This run uses the ASAP7 PDK with modified .lib files. The gates' delay, capacitance and power values were changed, so the results differ from those of the original ASAP7. The other PDK files (.lef, .gds, wire RC) are unchanged.

===== src/rtl/anton_pm_sequencer.sv =====
// Controller for a nibble-serial add/sub accumulator datapath: arbitrates two
// operand requesters into a single buffer and sequences destructive 24-bit readback.
module anton_pm_sequencer (
  input  logic        clk,
  input  logic        reset,
  input  logic [1:0]  req_valid,
  input  logic [1:0]  req_op,
  input  logic [7:0]  req_data0,
  input  logic [7:0]  req_data1,
  output logic [1:0]  req_grant,
  input  logic        rd_req,
  output logic        rd_valid,
  output logic [23:0] rd_data,
  output logic        dp_reset,
  output logic        dp_read,
  output logic [3:0]  dp_nibble,
  input  logic [7:0]  dp_result,
  output logic        busy
);

  typedef enum logic [2:0] {IDLE, RD0, RD1, RD2, RD3} state_t;

  state_t      state_q, state_d;
  logic [1:0]  ph_q, ph_d;
  logic        buf_valid_q, buf_valid_d;
  logic        buf_op_q, buf_op_d;
  logic [7:0]  buf_data_q, buf_data_d;
  logic        buf_armed_q, buf_armed_d;
  logic        prio_q, prio_d;
  logic [23:0] rd_data_q, rd_data_d;
  logic        rd_valid_q, rd_valid_d;

  logic        read_phase;
  logic        low_hit, high_hit;
  logic        grant_ok, gnt_any, gnt_idx;
  logic [1:0]  gnt_vec;
  logic [3:0]  nibble;

  always_comb begin
    state_d     = state_q;
    ph_d        = ph_q;
    buf_valid_d = buf_valid_q;
    buf_op_d    = buf_op_q;
    buf_data_d  = buf_data_q;
    buf_armed_d = buf_armed_q;
    prio_d      = prio_q;
    rd_data_d   = rd_data_q;
    rd_valid_d  = 1'b0;
    gnt_any     = 1'b0;
    gnt_idx     = 1'b0;
    gnt_vec     = 2'b00;
    nibble      = 4'h0;

    read_phase = (state_q == RD0) || (state_q == RD1) || (state_q == RD2);
    low_hit    = buf_valid_q && (ph_q == {buf_op_q, 1'b0}) && !read_phase;
    high_hit   = buf_valid_q && buf_armed_q && (ph_q == {buf_op_q, 1'b1}) && !read_phase;

    // The datapath adds or subtracts whatever nibble it sees, so idle slots must see zero.
    if (buf_valid_q && (ph_q == {buf_op_q, 1'b0}))
      nibble = buf_data_q[3:0];
    else if (buf_valid_q && buf_armed_q && (ph_q == {buf_op_q, 1'b1}))
      nibble = buf_data_q[7:4];

    if (!read_phase)
      ph_d = ph_q + 2'd1;

    if (low_hit)
      buf_armed_d = 1'b1;
    if (high_hit) begin
      buf_valid_d = 1'b0;
      buf_armed_d = 1'b0;
    end

    grant_ok = (state_q == IDLE) && (!buf_valid_q || high_hit) && !rd_req;
    if (grant_ok) begin
      if (req_valid[prio_q]) begin
        gnt_any = 1'b1;
        gnt_idx = prio_q;
      end else if (req_valid[~prio_q]) begin
        gnt_any = 1'b1;
        gnt_idx = ~prio_q;
      end
    end

    if (gnt_any) begin
      gnt_vec[gnt_idx] = 1'b1;
      buf_valid_d      = 1'b1;
      buf_armed_d      = 1'b0;
      buf_op_d         = req_op[gnt_idx];
      buf_data_d       = gnt_idx ? req_data1 : req_data0;
      prio_d           = ~gnt_idx;
    end

    // Readback walks the accumulator out a byte at a time, lowest byte first.
    case (state_q)
      IDLE: if (rd_req && !buf_valid_q) state_d = RD0;
      RD0:  state_d = RD1;
      RD1: begin
        state_d         = RD2;
        rd_data_d[7:0]  = dp_result;
      end
      RD2: begin
        state_d         = RD3;
        rd_data_d[15:8] = dp_result;
      end
      RD3: begin
        state_d          = IDLE;
        rd_data_d[23:16] = dp_result;
        rd_valid_d       = 1'b1;
      end
      default: state_d = IDLE;
    endcase
  end

  always_ff @(posedge clk) begin
    if (reset) begin
      state_q     <= IDLE;
      ph_q        <= 2'd0;
      buf_valid_q <= 1'b0;
      buf_op_q    <= 1'b0;
      buf_data_q  <= 8'h00;
      buf_armed_q <= 1'b0;
      prio_q      <= 1'b0;
      rd_data_q   <= 24'h0;
      rd_valid_q  <= 1'b0;
    end else begin
      state_q     <= state_d;
      ph_q        <= ph_d;
      buf_valid_q <= buf_valid_d;
      buf_op_q    <= buf_op_d;
      buf_data_q  <= buf_data_d;
      buf_armed_q <= buf_armed_d;
      prio_q      <= prio_d;
      rd_data_q   <= rd_data_d;
      rd_valid_q  <= rd_valid_d;
    end
  end

  assign dp_reset  = reset;
  assign dp_read   = read_phase && !reset;
  assign dp_nibble = reset ? 4'h0 : nibble;
  assign req_grant = reset ? 2'b00 : gnt_vec;
  assign busy      = !reset && (buf_valid_q || (state_q != IDLE));
  assign rd_valid  = rd_valid_q;
  assign rd_data   = rd_data_q;

endmodule


===== config.mk =====
export PLATFORM = asap7
export DESIGN_NAME = anton_pm_sequencer
export DESIGN_NICKNAME = d
export VERILOG_FILES = /design/src/rtl/anton_pm_sequencer.sv
export SDC_FILE = /design/constraint.sdc
export NUM_CORES = 1
export LEC_CHECK = 0
export CAP_MARGIN = 30
export CORE_MARGIN = 1
export CORE_UTILIZATION = 50
export CORNER = TC
export CTS_CLUSTER_DIAMETER = 25
export DETAILED_ROUTE_END_ITERATION = 6
export DONT_BUFFER_PORTS = 1
export GPL_TIMING_DRIVEN = 0
export PLACE_DENSITY = 0.69
export RECOVER_POWER = 50
export SLEW_MARGIN = 0
export SYNTH_ARGS = -nofsm -noshare
export SYNTH_HDL_FRONTEND = slang
export SYNTH_SLANG_ARGS = --single-unit
export TC_NLDM_LIB_FILES = /design/modified/asap7sc7p5t_AO_RVT_TT_nldm_211120.lib /design/modified/asap7sc7p5t_INVBUF_RVT_TT_nldm_220122.lib /design/modified/asap7sc7p5t_OA_RVT_TT_nldm_211120.lib /design/modified/asap7sc7p5t_SIMPLE_RVT_TT_nldm_211120.lib /design/modified/asap7sc7p5t_SEQ_RVT_TT_nldm_220123.lib

===== constraint.sdc =====
# times in ps, capacitances in fF
create_clock -name clk -period 370 [get_ports clk]
set_input_delay 37 -clock clk [delete_from_list [all_inputs] [get_ports clk]]
set_output_delay 37 -clock clk [all_outputs]
set_load 0.5 [all_outputs]

===== asap7_excerpts/config.mk =====
# From asap7/config.mk (excerpt)
# The design's config.mk overrides what is set with ?=.
export DONT_USE_CELLS          = *x1p*_ASAP7* *xp*_ASAP7*
export DONT_USE_CELLS          += SDF* ICG*
export MIN_ROUTING_LAYER       ?= M2
export MIN_CLK_ROUTING_LAYER   ?= M4
export MAX_ROUTING_LAYER       ?= M7

===== asap7_excerpts/tech.lef =====
# From asap7/lef/asap7_tech_1x_201209.lef (excerpt)
LAYER M1
  TYPE ROUTING ;
  DIRECTION VERTICAL ;
  PITCH 0.036 ;
  WIDTH 0.018 ;
END M1
LAYER M2
  TYPE ROUTING ;
  DIRECTION HORIZONTAL ;
  WIDTH 0.018 ;
  PITCH 0.045 0.036 ;
END M2
LAYER M3
  TYPE ROUTING ;
  DIRECTION VERTICAL ;
  PITCH 0.036 ;
  WIDTH 0.018 ;
END M3
LAYER M4
  TYPE ROUTING ;
  DIRECTION HORIZONTAL ;
  PITCH 0.048 ;
  WIDTH 0.024 ;
END M4
LAYER M5
  TYPE ROUTING ;
  DIRECTION VERTICAL ;
  PITCH 0.048 ;
  WIDTH 0.024 ;
END M5
LAYER M6
  TYPE ROUTING ;
  DIRECTION HORIZONTAL ;
  PITCH 0.064 ;
  WIDTH 0.032 ;
END M6
LAYER M7
  TYPE ROUTING ;
  DIRECTION VERTICAL ;
  PITCH 0.064 ;
  WIDTH 0.032 ;
  TYPE ROUTING ;
  DIRECTION VERTICAL ;
END M7
# From asap7/lef/asap7sc7p5t_28_R_1x_220121a.lef (excerpt)
SITE asap7sc7p5t
  CLASS CORE ;
  SIZE 0.054 BY 0.270 ;
END asap7sc7p5t

===== asap7_excerpts/setRC.tcl =====
# From asap7/setRC.tcl (excerpt)
# kohm/um and fF/um, for estimates until the routed wires are extracted.
set_layer_rc -layer M2 -resistance 4.62311E-02 -capacitance 1.84542E-01
set_layer_rc -layer M3 -resistance 3.63251E-02 -capacitance 1.53955E-01
set_layer_rc -layer M4 -resistance 2.03083E-02 -capacitance 1.89434E-01
set_layer_rc -layer M5 -resistance 1.93005E-02 -capacitance 1.71593E-01
set_layer_rc -layer M6 -resistance 1.18619E-02 -capacitance 1.76146E-01
set_layer_rc -layer M7 -resistance 1.25311E-02 -capacitance 1.47030E-01
set_wire_rc -signal -resistance 3.23151E-02 -capacitance 1.73323E-01
set_wire_rc -clock -resistance 5.13971E-02 -capacitance 1.44549E-01

===== asap7_excerpts/modified/cells.lib =====
/* modified .lib: these are not the original PDK's values */
/* An excerpt, not the whole library; the values are the modified ones that the flow read. Cells:
   for some kinds of gate, the type with the most instances after synthesis of run 1. It also covers
   part of the worst setup path after layout of run 1. Some of that path's arcs have their delay
   table, with only the index points near the path's slews and loads. Further tables are examples,
   with their first few index points only. Units and nominal conditions, the same in each file, are
   given once. Everything else is left out. */
/* /design/modified/asap7sc7p5t_AO_RVT_TT_nldm_211120.lib (modified) */
library (asap7sc7p5t_AO_RVT_TT_nldm_211120) {
  delay_model : table_lookup;
  capacitive_load_unit (1,ff);
  leakage_power_unit : "1pW";
  time_unit : "1ps";
  voltage_unit : "1V";
  input_threshold_pct_fall : 50;
  input_threshold_pct_rise : 50;
  nom_voltage : 0.7;
  output_threshold_pct_fall : 50;
  output_threshold_pct_rise : 50;
  slew_lower_threshold_pct_fall : 10;
  slew_lower_threshold_pct_rise : 10;
  slew_upper_threshold_pct_fall : 90;
  slew_upper_threshold_pct_rise : 90;
  lu_table_template (delay_template_7x7_x1) {
    variable_1 : input_net_transition;
    variable_2 : total_output_net_capacitance;
  }
  cell (AO31x2_ASAP7_75t_R) {
    area : 0.23328;
    leakage_power () {
      value : 281.836;
    }
    pin (Y) {
      direction : output;
      function : "(A1 * A2 * A3) + (B)";
      timing () {
        related_pin : "A1";
        timing_sense : positive_unate;
        timing_type : combinational;
        cell_rise (delay_template_7x7_x1) {
          index_1 ("5, 10, 20");
          index_2 ("1.44, 2.88, 5.76");
          values ( \
            "24.485, 28.8538, 36.4234", \
            "26.0877, 30.4476, 38.0169", \
            "29.6548, 34.01, 41.569" \
          );
        }
      }
    }
    pin (A1) {
      direction : input;
      capacitance : 1.09648;
    }
    pin (A2) {
      direction : input;
      capacitance : 1.02063;
    }
    pin (A3) {
      direction : input;
      capacitance : 1.01044;
    }
    pin (B) {
      direction : input;
      capacitance : 0.902657;
    }
  }
}
/* /design/modified/asap7sc7p5t_INVBUF_RVT_TT_nldm_220122.lib (modified) */
library (asap7sc7p5t_INVBUF_RVT_TT_nldm_211120) {
  lu_table_template (delay_template_7x7_x1) {
    variable_1 : input_net_transition;
    variable_2 : total_output_net_capacitance;
  }
  cell (BUFx2_ASAP7_75t_R) {
    area : 0.0729;
    leakage_power () {
      value : 111.869;
    }
    pin (Y) {
      direction : output;
      function : "A";
    }
    pin (A) {
      direction : input;
      capacitance : 0.502222;
    }
  }
  cell (BUFx6f_ASAP7_75t_R) {
    area : 0.1458;
    pin (Y) {
      direction : output;
      function : "A";
      timing () {
        related_pin : "A";
        timing_sense : positive_unate;
        timing_type : combinational;
        cell_fall (delay_template_7x7_x1) {
          index_1 ("10, 20, 40, 80");
          index_2 ("5.76, 11.52, 23.04");
          values ( \
            "27.9107, 33.185, 42.5951", \
            "32.8705, 38.1454, 47.5331", \
            "41.4432, 46.9014, 56.3661", \
            "53.3586, 59.0446, 68.7544" \
          );
        }
      }
    }
    pin (A) {
      direction : input;
      capacitance : 1.1307;
    }
  }
  cell (INVx1_ASAP7_75t_R) {
    area : 0.04374;
    leakage_power () {
      value : 72.1339;
    }
    pin (Y) {
      direction : output;
      function : "!A";
      timing () {
        related_pin : "A";
        timing_sense : negative_unate;
        timing_type : combinational;
        cell_rise (delay_template_7x7_x1) {
          index_1 ("5, 10");
          index_2 ("0.72, 1.44");
          values ( \
            "5.45665, 7.77459", \
            "6.87249, 9.17656" \
          );
        }
      }
    }
    pin (A) {
      direction : input;
      capacitance : 0.663323;
    }
  }
}
/* /design/modified/asap7sc7p5t_OA_RVT_TT_nldm_211120.lib (modified) */
library (asap7sc7p5t_OA_RVT_TT_nldm_211120) {
  lu_table_template (delay_template_7x7_x1) {
    variable_1 : input_net_transition;
    variable_2 : total_output_net_capacitance;
  }
  power_lut_template (power_template_7x7_x1) {
    variable_1 : input_transition_time;
    variable_2 : total_output_net_capacitance;
  }
  cell (OA211x2_ASAP7_75t_R) {
    area : 0.11664;
    leakage_power () {
      value : 266.189;
    }
    pin (Y) {
      direction : output;
      function : "(A1 * B * C) + (A2 * B * C)";
      internal_power () {
        related_pin : "C";
        when : "(!A1 * A2 * B)";
        rise_power (power_template_7x7_x1) {
          index_1 ("5, 10, 20");
          index_2 ("1.44, 2.88");
          values ( \
            "0.178802, 0.184675", \
            "0.176929, 0.182935", \
            "0.175595, 0.18114" \
          );
        }
      }
    }
    pin (A1) {
      direction : input;
      capacitance : 0.488092;
    }
    pin (A2) {
      direction : input;
      capacitance : 0.516908;
    }
    pin (B) {
      direction : input;
      capacitance : 0.393812;
    }
    pin (C) {
      direction : input;
      capacitance : 0.404454;
    }
  }
  cell (OAI21x1_ASAP7_75t_R) {
    area : 0.11664;
    pin (Y) {
      direction : output;
      function : "(!A1 * !A2) + (!B)";
      timing () {
        related_pin : "A2";
        timing_sense : negative_unate;
        timing_type : combinational;
        cell_rise (delay_template_7x7_x1) {
          index_1 ("5, 10, 20");
          index_2 ("0.72, 1.44, 2.88");
          values ( \
            "9.71227, 12.3782, 17.6688", \
            "10.9894, 13.6628, 18.9722", \
            "13.3088, 16.1762, 21.4847" \
          );
        }
      }
    }
    pin (A1) {
      direction : input;
      capacitance : 1.1124;
    }
    pin (A2) {
      direction : input;
      capacitance : 0.952497;
    }
    pin (B) {
      direction : input;
      capacitance : 1.25069;
    }
  }
}
/* /design/modified/asap7sc7p5t_SIMPLE_RVT_TT_nldm_211120.lib (modified) */
library (asap7sc7p5t_SIMPLE_RVT_TT_nldm_211120) {
  lu_table_template (delay_template_7x7_x1) {
    variable_1 : input_net_transition;
    variable_2 : total_output_net_capacitance;
  }
  power_lut_template (power_template_7x7_x1) {
    variable_1 : input_transition_time;
    variable_2 : total_output_net_capacitance;
  }
  cell (AND2x2_ASAP7_75t_R) {
    area : 0.08748;
    leakage_power () {
      value : 250.143;
    }
    pin (Y) {
      direction : output;
      function : "(A * B)";
    }
    pin (A) {
      direction : input;
      capacitance : 0.512326;
    }
    pin (B) {
      direction : input;
      capacitance : 0.557901;
    }
  }
  cell (AND3x2_ASAP7_75t_R) {
    area : 0.10206;
    pin (Y) {
      direction : output;
      function : "(A * B * C)";
      timing () {
        related_pin : "C";
        timing_sense : positive_unate;
        timing_type : combinational;
        cell_rise (delay_template_7x7_x1) {
          index_1 ("10, 20, 40, 80");
          index_2 ("1.44, 2.88");
          values ( \
            "34.7742, 39.7664", \
            "36.8493, 41.8314", \
            "40.6016, 45.6404", \
            "46.53, 51.6891" \
          );
        }
      }
    }
    pin (A) {
      direction : input;
      capacitance : 0.625885;
    }
    pin (B) {
      direction : input;
      capacitance : 0.583853;
    }
    pin (C) {
      direction : input;
      capacitance : 0.619161;
    }
  }
  cell (NAND2x1_ASAP7_75t_R) {
    area : 0.08748;
    leakage_power () {
      value : 81.1996;
    }
    pin (Y) {
      direction : output;
      function : "(!A) + (!B)";
      timing () {
        related_pin : "A";
        timing_sense : negative_unate;
        timing_type : combinational;
        cell_rise (delay_template_7x7_x1) {
          index_1 ("5, 10");
          index_2 ("0.72, 1.44");
          values ( \
            "10.3771, 13.3413", \
            "12.0925, 15.154" \
          );
        }
      }
      internal_power () {
        related_pin : "B";
        rise_power (power_template_7x7_x1) {
          index_1 ("5, 10, 20");
          index_2 ("0.72, 1.44");
          values ( \
            "0.186139, 0.193544", \
            "0.178816, 0.184618", \
            "0.171572, 0.175986" \
          );
        }
      }
    }
    pin (A) {
      direction : input;
      capacitance : 0.901067;
    }
    pin (B) {
      direction : input;
      capacitance : 0.901201;
    }
  }
  cell (NOR2x1_ASAP7_75t_R) {
    area : 0.08748;
    leakage_power () {
      value : 68.9328;
    }
    pin (Y) {
      direction : output;
      function : "(!A * !B)";
      timing () {
        related_pin : "A";
        timing_sense : negative_unate;
        timing_type : combinational;
        cell_rise (delay_template_7x7_x1) {
          index_1 ("5, 10");
          index_2 ("0.72, 1.44, 2.88");
          values ( \
            "7.69181, 10.017, 14.5977", \
            "8.93795, 11.2815, 15.886" \
          );
        }
      }
    }
    pin (A) {
      direction : input;
      capacitance : 1.17159;
    }
    pin (B) {
      direction : input;
      capacitance : 1.1901;
    }
  }
  cell (OR2x2_ASAP7_75t_R) {
    area : 0.08748;
    leakage_power () {
      value : 127.658;
    }
    pin (Y) {
      direction : output;
      function : "(A) + (B)";
      timing () {
        related_pin : "A";
        timing_sense : positive_unate;
        timing_type : combinational;
        cell_fall (delay_template_7x7_x1) {
          index_1 ("10, 20, 40");
          index_2 ("1.44, 2.88");
          values ( \
            "35.0264, 39.8878", \
            "38.7225, 43.5869", \
            "45.322, 50.2274" \
          );
        }
      }
    }
    pin (A) {
      direction : input;
      capacitance : 0.425642;
    }
    pin (B) {
      direction : input;
      capacitance : 0.437442;
    }
  }
  cell (OR3x1_ASAP7_75t_R) {
    area : 0.08748;
    pin (Y) {
      direction : output;
      function : "(A) + (B) + (C)";
      timing () {
        related_pin : "B";
        timing_sense : positive_unate;
        timing_type : combinational;
        cell_fall (delay_template_7x7_x1) {
          index_1 ("10, 20, 40");
          index_2 ("0.72, 1.44, 2.88");
          values ( \
            "40.5703, 45.6618, 54.0935", \
            "43.9719, 49.0655, 57.4924", \
            "50.3339, 55.4896, 63.9856" \
          );
        }
      }
    }
    pin (A) {
      direction : input;
      capacitance : 0.496868;
    }
    pin (B) {
      direction : input;
      capacitance : 0.464572;
    }
    pin (C) {
      direction : input;
      capacitance : 0.464812;
    }
  }
  cell (XOR2x2_ASAP7_75t_R) {
    area : 0.16038;
    leakage_power () {
      value : 210.58;
    }
    pin (Y) {
      direction : output;
      function : "(A * !B) + (!A * B)";
      timing () {
        related_pin : "A";
        timing_sense : positive_unate;
        timing_type : combinational;
        when : "!B";
        cell_rise (delay_template_7x7_x1) {
          index_1 ("5, 10");
          index_2 ("1.44, 2.88, 5.76");
          values ( \
            "20.3816, 23.8383, 29.7624", \
            "21.449, 24.9032, 30.8273" \
          );
        }
      }
    }
    pin (A) {
      direction : input;
      capacitance : 0.966879;
    }
    pin (B) {
      direction : input;
      capacitance : 1.02063;
    }
  }
}
/* /design/modified/asap7sc7p5t_SEQ_RVT_TT_nldm_220123.lib (modified) */
library (asap7sc7p5t_SEQ_RVT_TT_nldm_220123) {
  lu_table_template (delay_template_7x7) {
    variable_1 : input_net_transition;
    variable_2 : total_output_net_capacitance;
  }
  power_lut_template (passive_power_template_7x1) {
    variable_1 : input_transition_time;
  }
  cell (DFFHQNx1_ASAP7_75t_R) {
    area : 0.2916;
    leakage_power () {
      value : 209.061;
    }
    pin (QN) {
      direction : output;
      function : "IQN";
      timing () {
        related_pin : "CLK";
        timing_sense : non_unate;
        timing_type : rising_edge;
        cell_fall (delay_template_7x7) {
          index_1 ("40, 80");
          index_2 ("0.72, 1.44, 2.88");
          values ( \
            "68.9345, 75.3607, 85.586", \
            "78.4152, 84.8766, 95.1075" \
          );
        }
      }
    }
    pin (CLK) {
      direction : input;
      capacitance : 0.545946;
      internal_power () {
        when : "(!D * !QN)";
        fall_power (passive_power_template_7x1) {
          index_1 ("5, 10, 20");
          values ( \
            "0.499238, 0.496252, 0.49112" \
          );
        }
      }
    }
    pin (D) {
      direction : input;
      capacitance : 0.642645;
    }
    ff (IQN,IQNN) {
      clocked_on : "CLK";
      next_state : "!D";
    }
  }
}

The following results are with the modified .lib, not the original.
== Cells and area after synthesis of run 1, for the excerpt's cell types ==
Cells by type
  DFFHQNx1: count 42, area 12.247 um^2
  INVx1: count 41, area 1.793 um^2
  OA211x2: count 27, area 3.149 um^2
  NAND2x1: count 26, area 2.274 um^2
  OR2x2: count 11, area 0.962 um^2
  AO31x2: count 9, area 2.100 um^2
  AND2x2: count 7, area 0.612 um^2
  BUFx2: count 6, area 0.437 um^2
  BUFx6f: count 5, area 0.729 um^2
  OAI21x1: count 4, area 0.467 um^2
  OR3x1: count 4, area 0.350 um^2
  XOR2x2: count 2, area 0.321 um^2
  AND3x2: count 2, area 0.204 um^2
  NOR2x1: count 2, area 0.175 um^2
  other types (16): count 34, area 4.505 um^2
  total: count 222, area 30.326 um^2

== Slew, load and delay along the final worst setup path of run 1 ==
Extracted parasitics: loads include the wires, and delays are computed at the effective capacitance, not at the whole load.
Start of the path
  path kind: register to output
  clock arrival at the launching flip-flop: 82.0 ps
Arc by arc
  DFFHQNx1: arc CLK->QN, edges rise->fall, wire delay to the input 0.0 ps, slew at the input 65.2 ps, load capacitance 1.16 fF, arc delay 78.8 ps
  OR2x2: arc A->Y, edges fall->fall, wire delay to the input 0.1 ps, slew at the input 27.5 ps, load capacitance 1.63 fF, arc delay 41.8 ps
  OR3x1: arc B->Y, edges fall->fall, wire delay to the input 0.1 ps, slew at the input 17.1 ps, load capacitance 1.18 fF, arc delay 46.2 ps
  BUFx6f: arc A->Y, edges fall->fall, wire delay to the input 0.0 ps, slew at the input 22.5 ps, load capacitance 6.77 fF, arc delay 34.4 ps
  OAI21x1: arc A2->Y, edges fall->rise, wire delay to the input 1.3 ps, slew at the input 18.8 ps, load capacitance 1.59 fF, arc delay 16.4 ps
  AND3x2: arc C->Y, edges rise->rise, wire delay to the input 0.1 ps, slew at the input 21.9 ps, load capacitance 0.73 fF, arc delay 34.7 ps
End of the path
  arrival time: 336.1 ps
  data required time: 333.0 ps
  setup slack: -3.1 ps

The following results are with the modified .lib, not the original.
==> run metrics, run 1 <==
largest cells by area after synthesis DFFHQNx1 (40%), OA211x2 (10%), NAND2x1 (7.5%); critical path fanouts, max 6; fillers 306; Final setup viols 1; port bufs 0; I/O pins 65; max-slew violations 0; count leader, synth DFFHQNx1; global-route wire length before repair 970 um; Final Hold Violating Endpoints 0; clock slew at reported path FFs 65 ps; Leakage 38.1 nW; Clock Sinks 42; clock latency on the worst-skew pair 83 ps; dpl ws 84.8 ps; nets 331; Initial Util 0.519; total grt overflow 0; clock skew 8.55 ps; synth unique cells 30; Placement Cell Area 32.0 um2; register area share after synthesis 0.404; largest net degree at the start of global routing 15; synthesized cell area 30.3 um2; pin slew with the least headroom to its limit 78.7 ps; Cell Rows 28; WL/cell 1.67 um; Critical Path End Type output port; Placed Cells 278; syn_area_per_cell 0.137 um2; GPL Wtd Cong 0.525; total core area 58.4 um2; drt first pass iters 4; root buffer cell BUFx2; Final ANT Viol Nets 0; Syn Inst Count 222; Setup Crit Path Kind register to output port; Top FF cell, synth DFFHQNx1; power per cell area 7760 nW/um2; fin crit share 1.01; post-synth top area cell DFFHQNx1; final wirelength 597 um; Residual DRC 0; flip-flop and latch area 12.2 um2; post-layout min period 373 ps; share of layout cells above drive strength 1 0.555; Die ar. 95.8 um2; critical path data arrival time 336 ps; DIE HEIGHT 9.79 um; Syn-to-layout area delta 25.4%; Num CTS Buffers 5; Vias 2201; YS warnings 1; Via density 6.17; Worst Setup Start Kind register; Net Count, Synth 253; clock buffer depth 2; H-Tree Depth 2; violated checks setup timing; asr flop ratio synth 0; vias in the first global route 2156; f_max 2680 MHz; register bit total from synthesis 42; CP Data Required Time 333 ps; # diodes 0; starting DRC count in detailed routing 28; Multi-input gate area 14.3 um2; CTS tree done; Rel. slew slack 0.754; RSZ-0062 raised after global routing true; Tot Pwr 295 uW; worst min path class input pin to register; Final Instance Area 38.0 um2; Commonest cells post-synth DFFHQNx1 (42), INVx1 (41), OA211x2 (27); Die Width 9.79 um; DPL Wire Length 398 um; status complete, but fails checks; worst setup margin -3.08 ps; GRT Util Overall 0.0791; Finished Layout Cells 357; share of the synthesized area in the top cell type 0.404; Max Cap Viol 0; Worst VDD drop 2.38 mV
[cell families (layout without fill, tap and decap cells)]
logic type	count (synthesis)	in the layout	synth area share
buf+inv	57	136	0.125
simple gates	58	58	0.175
xor+xnor	3	3	0.0159
flops	42	42	0.404
compound gates	62	62	0.279
[routing by layer]
layer	GRT usage	vias up	wire, um
M1	-	898	-
M2	0.163	1131	227
M3	0.148	125	275
M4	0.0394	47	53
M5	0.0389	0	41
M6	0	0	0
M7	0	-	0
[cell usage in the layout, fill, tap and decap left out, drive strengths merged]
master,instances
AND2,8
OA21,2
OR3,4
NAND2,26
OR2,11
AO31,9
AO21,2
XOR2,2
AND3,5
AOI211,1
OAI21,4
AOI21,4
AO32,9
OA211,27
AND4,2
BUF,93
DFFHQN,42
XNOR2,1
INV,43
NOR2,2
OAI22,4
[metrics by stage]
stage / utilization / TNS, ps / hold WS, ps
after floorplan: - / 0 / 52.9
after global placement: 0.547 / 0 / 53.1
after detailed placement: 0.547 / 0 / 53.2
after CTS: 0.644 / -3.95 / 2.39
after global routing: 0.652 / -48.5 / 1.77
final: 0.652 / -3.08 / 5.93
[area by class of cell]
cell class	instances	share of cell area
multi-input combinational	123	0.376
sequential	42	0.322
timing repair buffer	72	0.140
buffer	15	0.0491
inverter	41	0.0471
tap	56	0.0429
clock buffer	6	0.0180
clock inverter	2	0.00498
[repair_timing]
| action | CTS | global route |
|---|---|---|
| setup buffers | 7 | 0 |
| setup endpoints to repair | 6 | 6 |
| gates resized for setup | 0 | 1 |
| hold buffers | 58 | 7 |
| pin swaps | 4 | 0 |
| endpoints found under the hold margin | 38 | 14 |
[state kept, by name, indices dropped and copies added (netlist names)]
| name | count |
|---|---|
| rd_data | 24 |
| ph_q | 2 |
| buf_data_q | 8 |
| prio_q | 1 |
| rd_valid | 1 |
| buf_armed_q | 1 |
| buf_op_q | 1 |
| state_q | 3 |
| buf_valid_q | 1 |
[where the power goes]
group	internal (mW)	total (mW)	switching (mW)
logic	0.0402	0.0776	0.0373
registers	0.131	0.138	0.00736
clock network	0.0263	0.0795	0.0532
total	0.197	0.295	0.0979
[worst max-delay path, stage by stage, from the launching register on]
cell and delay, ps:
DFFHQNx1 79, OR2x2 42, OR3x1 46, BUFx6f 34
OAI21x1 16, AND3x2 35
[path summary, 6_finish.rpt]
check	from	to	slack [ps]	depth (start not counted)
worst min register to register	prio_q	prio_q	85	1
worst max-delay path	ph_q[0]	req_grant[0]	-3	5
worst min-delay path	dp_result[7]	rd_data[23]	6	3
worst max register to register	state_q[1]	rd_data[16]	25	7
Note: power is estimated with default switching activity, not from simulation.
==> run 2, diff against run 1 <==
==> constraint.sdc (replaced) <==
# times in ps, capacitances in fF
create_clock -name clk -period 370 [get_ports clk]
set_input_delay 37 -clock clk [delete_from_list [all_inputs] [get_ports clk]]
set_output_delay 37 -clock clk [all_outputs]
set_load 1 [all_outputs]
The following results are with the modified .lib, not the original.
==> run 2 against run 1 <==
Compared with the run above:
- power rose by 0.33%
- the run still ends with setup timing unresolved
- sequential power is essentially flat
- clock skew up 0.48 ps
- clock power barely moved
- combinational power is 1% higher
- clock-buffer cell count did not move
- critical path depth stayed put
- critical path type unchanged
- flip-flop and latch count is the same
- via count increased by 0.41%
==> run metrics, run 2 (synthesis results as in run 1) <==
status complete, but fails checks; violated checks setup timing; WL/cell 1.68 um (+0.17%); Die Width 9.79 um (unchanged); GRT Util Overall 0.0791 (unchanged); most frequent cells in the layout BUFx2 (77), DFFHQNx1 (42), INVx1 (41), OA211x2 (27), NAND2x1 (26); critical path fanouts, max 6 (unchanged); final wirelength 598 um (+0.17%); critical path data arrival time 338 ps (+2 ps); port bufs 0 (unchanged); clock buffer depth 2 (unchanged); f_max 2660 MHz (-0.61%); R2R depth 7 (unchanged); final setup TNS -9.62 ps (-6.53 ps); worst setup margin -5.38 ps (-2.29 ps); Placement Cell Area 32.0 um2 (unchanged); Final Hold Violating Endpoints 0 (unchanged); vias in the first global route 2156 (unchanged); # diodes 0 (unchanged); Syn-to-layout area delta 25.3% (about the same); DIE HEIGHT 9.79 um (unchanged); Die ar. 95.8 um2 (unchanged); CP Data Required Time 333 ps (about the same); post-layout min period 375 ps (+2.29 ps); pin slew with the least headroom to its limit 100 ps (+21.5 ps); Critical Path End Type output port; largest net degree at the start of global routing 15 (unchanged); Cell Rows 28 (unchanged); critical path depth 5 (unchanged); crit-path leading delay family simple AND/OR/NAND/NOR gates; most common cell after layout, fill and taps aside BUFx2; worst min path class input pin to register; Final Instance Area 38.0 um2 (about the same); Setup Crit Path Kind register to output port; clock latency on the worst-skew pair 83 ps (about the same); Worst VDD drop 2.38 mV (+0.21%); RSZ-0062 raised after global routing true; fin crit share 1.01 (+0.00620); max reg flops 24 (unchanged); hold path depth 3 (unchanged); Clock Sinks 42 (unchanged); Rel. slew slack 0.687 (-0.0670); root buffer cell BUFx2; Via density 6.19 (+0.41%); power per cell area 7790 nW/um2 (+0.40%); worst path bufs/invs 1 (unchanged); GPL Wtd Cong 0.525 (unchanged); DPL Wire Length 398 um (unchanged); Slowest-stage cell, CP DFFHQNx1; global-route wire length before repair 970 um (unchanged); total grt overflow 0 (unchanged); Vias 2210 (+0.41%); starting DRC count in detailed routing 25 (-11%); drt first pass iters 4 (unchanged); H-Tree Depth 2 (unchanged); Final ANT Viol Nets 0 (unchanged); fillers 303 (-0.98%); clock skew 9.04 ps (+0.481 ps); Final setup viols 5 (+4); total core area 58.4 um2 (unchanged); Initial Util 0.519 (unchanged); Worst Setup Start Kind register; share of layout cells above drive strength 1 0.548 (-0.00664); Finished Layout Cells 357 (unchanged); CTS tree done; dpl ws 84.8 ps (unchanged); nets 331 (unchanged); Num CTS Buffers 5 (unchanged); clock slew at reported path FFs 66 ps (about the same); CP peak stage delay 79 ps (about the same); max-slew violations 0 (unchanged); Leakage 38.0 nW (-0.23%); Max Cap Viol 0 (unchanged); Placed Cells 278 (unchanged); Final Util 0.651 (about the same); I/O pins 65 (unchanged); Residual DRC 0 (unchanged); crit path cell chain OR2x2 -> OR3x1 -> BUFx6f -> OAI21x1 -> AND3x2
[run 2: changes by cell type in the layout (fill, tap and decap cells not counted)]
cell	before	now
AND3x1	2	3
OR3x2	1	0
OR3x1	3	4
AND3x2	2	1
[run 2: layout make-up]
cell class,count,area [um2],share of cell area
plain buffers,15,1.87,0.0491
clock buffers,6,0.685,0.0180
clock inverters,2,0.190,0.00499
inverters,41,1.79,0.0472
multi-input cells,123,14.3,0.375
flip-flops and latches,42,12.2,0.322
well taps,56,1.63,0.0430
repair buffers,72,5.34,0.140
[run 2: worst reg2reg max path, delay by kind of cell, from the launching register on]
family / cells / stage delay (ps)
buffers and inverters: 4 / 154
flip-flops: 1 / 82
AND/OR/NAND/NOR: 2 / 63
AO/OA/AOI/OAI: 1 / 35
[run 2: final timing paths]
check / from / end / slack [ps]
max: ph_q[0] / req_grant[0] / -5
min: dp_result[7] / rd_data[23] / 6
max reg2reg: state_q[1] / rd_data[16] / 25
min reg2reg: prio_q / prio_q / 85
[run 2: report_power, final]
part	leakage [nW]	internal [mW]	switching [mW]	total (mW)
logic	28.5	0.0400	0.0385	0.0785
registers	8.47	0.131	0.00736	0.138
clock network	1.02	0.0263	0.0532	0.0795
total	38.0	0.197	0.0991	0.296
[run 2: metal layers]
metal / global-route usage / vias up / routed length, um
M7: 0 / - / 0
M6: 0 / 0 / 0
M5: 0.0389 / 0 / 41
M4: 0.0394 / 47 / 51
M3: 0.148 / 122 / 276
M2: 0.163 / 1143 / 229
M1: - / 898 / -
[run 2: through the flow]
stage	hold slack, ps	total power, mW
2_1_floorplan	52.9	0.201
3_3_place_gp	53.1	0.207
3_5_place_dp	53.2	0.207
4_1_cts	2.39	0.295
5_1_grt	1.77	0.306
6_report	6.24	0.296
[run 2: what timing repair did]
item                       CTS  global route
setup buffers                7             0
setup endpoints to repair    6             6
pin swaps                    4             0
hold buffers                58             7
hold endpoints to repair    38            14
resized for setup            0             0
==> run 3, diff against run 2 <==
==> constraint.sdc (replaced) <==
# times in ps, capacitances in fF
create_clock -name clk -period 370 [get_ports clk]
set_input_delay 37 -clock clk [delete_from_list [all_inputs] [get_ports clk]]
set_output_delay 37 -clock clk [all_outputs]
set_load 2 [all_outputs]
The following results are with the modified .lib, not the original.
==> run 3 against run 2 <==
Compared with the run above:
- the run still ends with setup timing unresolved
- largest cell class unchanged
- fmax decreased by 0.86%
- sequential power is essentially flat
- via count is 1.4% lower
- critical path type unchanged
- clock power about the same
- first-iteration DRC count shrank 12%
- non-clock buffer count is the same
- largest power group unchanged
- die area unchanged
- clock-buffer cell count unchanged
==> run metrics, run 3 (synthesis results as in run 1) <==
Slowest-stage cell, CP DFFHQNx1; f_max 2640 MHz (-0.86%); M2 Use GR 0.163 (unchanged); R2R depth 7 (unchanged); Worst VDD drop 2.39 mV (+0.37%); fillers 304 (+0.33%); M3 usage 0.148 (unchanged); post-layout min period 379 ps (+3.26 ps); global-route wire length before repair 970 um (unchanged); Tot Pwr 299 uW (+0.77%); worst min path class input pin to register; Multi-input gate area 14.3 um2 (+0.10%); grt M4 use 0.0394 (unchanged); CP peak stage delay 79 ps (about the same); clock latency on the worst-skew pair 83 ps (about the same); Initial Util 0.519 (unchanged); Clock power frac 0.266 (-0.002); WHS 6.30 ps (+0.0666 ps); violated checks setup timing; Vias 2178 (-1.4%); port bufs 0 (unchanged); Sw Pwr 101 uW (+2.1%); CP Data Required Time 333 ps (about the same); Hold Path Origin dp_result[7]; flip-flop and latch area 12.2 um2 (unchanged); Leakage 38.0 nW (+0.13%); Setup Crit Path Kind register to output port; max-slew violations 0 (unchanged); GPL Wtd Cong 0.525 (unchanged); Final setup viols 6 (+1); Reg2Reg Setup Slack 25 ps (about the same); Max Cap Viol 0 (unchanged); final setup TNS -23.9 ps (-14.3 ps); Syn-to-layout area delta 25.4% (about the same); nets 331 (unchanged); worst r2r src state_q[1]; WL/cell 1.67 um (-0.50%); Residual DRC 0 (unchanged); max reg flops 24 (unchanged); Num CTS Buffers 5 (unchanged); Comb pwr share 0.271 (+0.006); critical path fanouts, max 6 (unchanged); WHS Endpoint rd_data[23]; H-Tree Depth 2 (unchanged); Clock Sinks 42 (unchanged); Critical Path Start ph_q[0]; DIE HEIGHT 9.79 um (unchanged); vias in the first global route 2155 (-0.046%); Rel. slew slack 0.688 (+0.00124); pin slew with the least headroom to its limit 99.8 ps (-0.397 ps); R2R Path End rd_data[16]; critical path data arrival time 342 ps (+3 ps); final wirelength 595 um (-0.50%); hold path depth 3 (unchanged); Final Util 0.651 (about the same); CTS tree done; Switching Share 0.339 (+0.00442); largest net degree at the start of global routing 15 (unchanged); Final ANT Viol Nets 0 (unchanged); Final Hold Violating Endpoints 0 (unchanged); Die ar. 95.8 um2 (unchanged); most common cell after layout, fill and taps aside BUFx2; total core area 58.4 um2 (unchanged); drt first pass iters 4 (unchanged); crit path cell chain OR2x2 -> OR3x1 -> BUFx6f -> OAI21x1 -> AND3x2; clock skew 9.03 ps (-0.00349 ps); Die Width 9.79 um (unchanged); status complete, but fails checks; Resized cells post-CTS 0 (unchanged); Internal Dissipation 197 uW (+0.10%); worst path bufs/invs 1 (unchanged); power per cell area 7850 nW/um2 (+0.73%); fraction of power consumed by sequential logic 0.463 (-0.004); clock buffer depth 2 (unchanged); starting DRC count in detailed routing 22 (-12%); I/O pins 65 (unchanged); root buffer cell BUFx2; Via density 6.10 (-1.4%); clock slew at reported path FFs 66 ps (about the same); GRT Util Overall 0.0791 (unchanged); Worst Setup Start Kind register; most frequent cells in the layout BUFx2 (77), DFFHQNx1 (42), INVx1 (41), OA211x2 (27), NAND2x1 (26); worst setup margin -8.64 ps (-3.26 ps); fin crit share 1.02 (+0.00880); crit-path leading delay family simple AND/OR/NAND/NOR gates; DPL Wire Length 398 um (unchanged); # diodes 0 (unchanged); Cell Rows 28 (unchanged); Critical Path End Type output port; total grt overflow 0 (unchanged); RSZ-0062 raised after global routing true; share of layout cells above drive strength 1 0.551 (+0.00332); dpl ws 81.7 ps (-3.06 ps); most used routing layer M2
## run 3: cell types whose count changed in the layout (fill, tap and decap cells not counted)
| cell | change |
|---|---|
| AND3x1 | -1 |
| AND3x2 | +1 |
## run 3: worst min-delay path: stages
cell and delay [ps]:
BUFx2 21, BUFx2 28, OA211x2 30
## run 3: cell type report
| class | instances | share of cell area |
|---|---|---|
| tap | 56 | 0.0429 |
| buffer | 15 | 0.0491 |
| clock inverter | 2 | 0.00498 |
| timing repair buffer | 72 | 0.140 |
| sequential | 42 | 0.322 |
| clock buffer | 6 | 0.0180 |
| multi-input combinational | 123 | 0.375 |
| inverter | 41 | 0.0472 |
## run 3: power by group through the flow
stage	clock (mW)	combinational [mW]	sequential, mW
detailed placement	0	0.0648	0.145
finish	0.0794	0.0809	0.138
global route	0.0842	0.0849	0.139
floorplan	0	0.0594	0.144
global placement	0	0.0645	0.145
CTS	0.0800	0.0796	0.138
## run 3: how the worst max path moves through the flow
stage,depth (start not counted),end
final,5,req_grant[0]
after CTS,5,req_grant[0]
after global placement,5,req_grant[0]
after floorplan,5,req_grant[0]
after detailed placement,5,req_grant[0]
after global routing,5,req_grant[0]
## run 3: what timing repair did
item                       4_1_cts  5_1_grt
pin swaps                        4        0
setup endpoints to repair        6        6
setup buffers                    7        0
hold buffers                    58        7
hold endpoints to repair        38       14
## run 3: through the flow
step           instances  instance area [um2]
2_1_floorplan        222                 30.3
4_1_cts              350                 37.6
6_report             357                 38.0
5_1_grt              357                 38.0
3_5_place_dp         278                 32.0
3_3_place_gp         278                 32.0
## run 3: routing by layer
| metal | routed length (um) | part of all wire | vias to the layer above |
|---|---|---|---|
| M6 | 0 | 0 | 0 |
| M2 | 227 | 0.38 | 1112 |
| M5 | 41 | 0.069 | 0 |
| M1 | - | - | 898 |
| M4 | 52 | 0.087 | 47 |
| M7 | 0 | 0 | - |
| M3 | 275 | 0.46 | 121 |
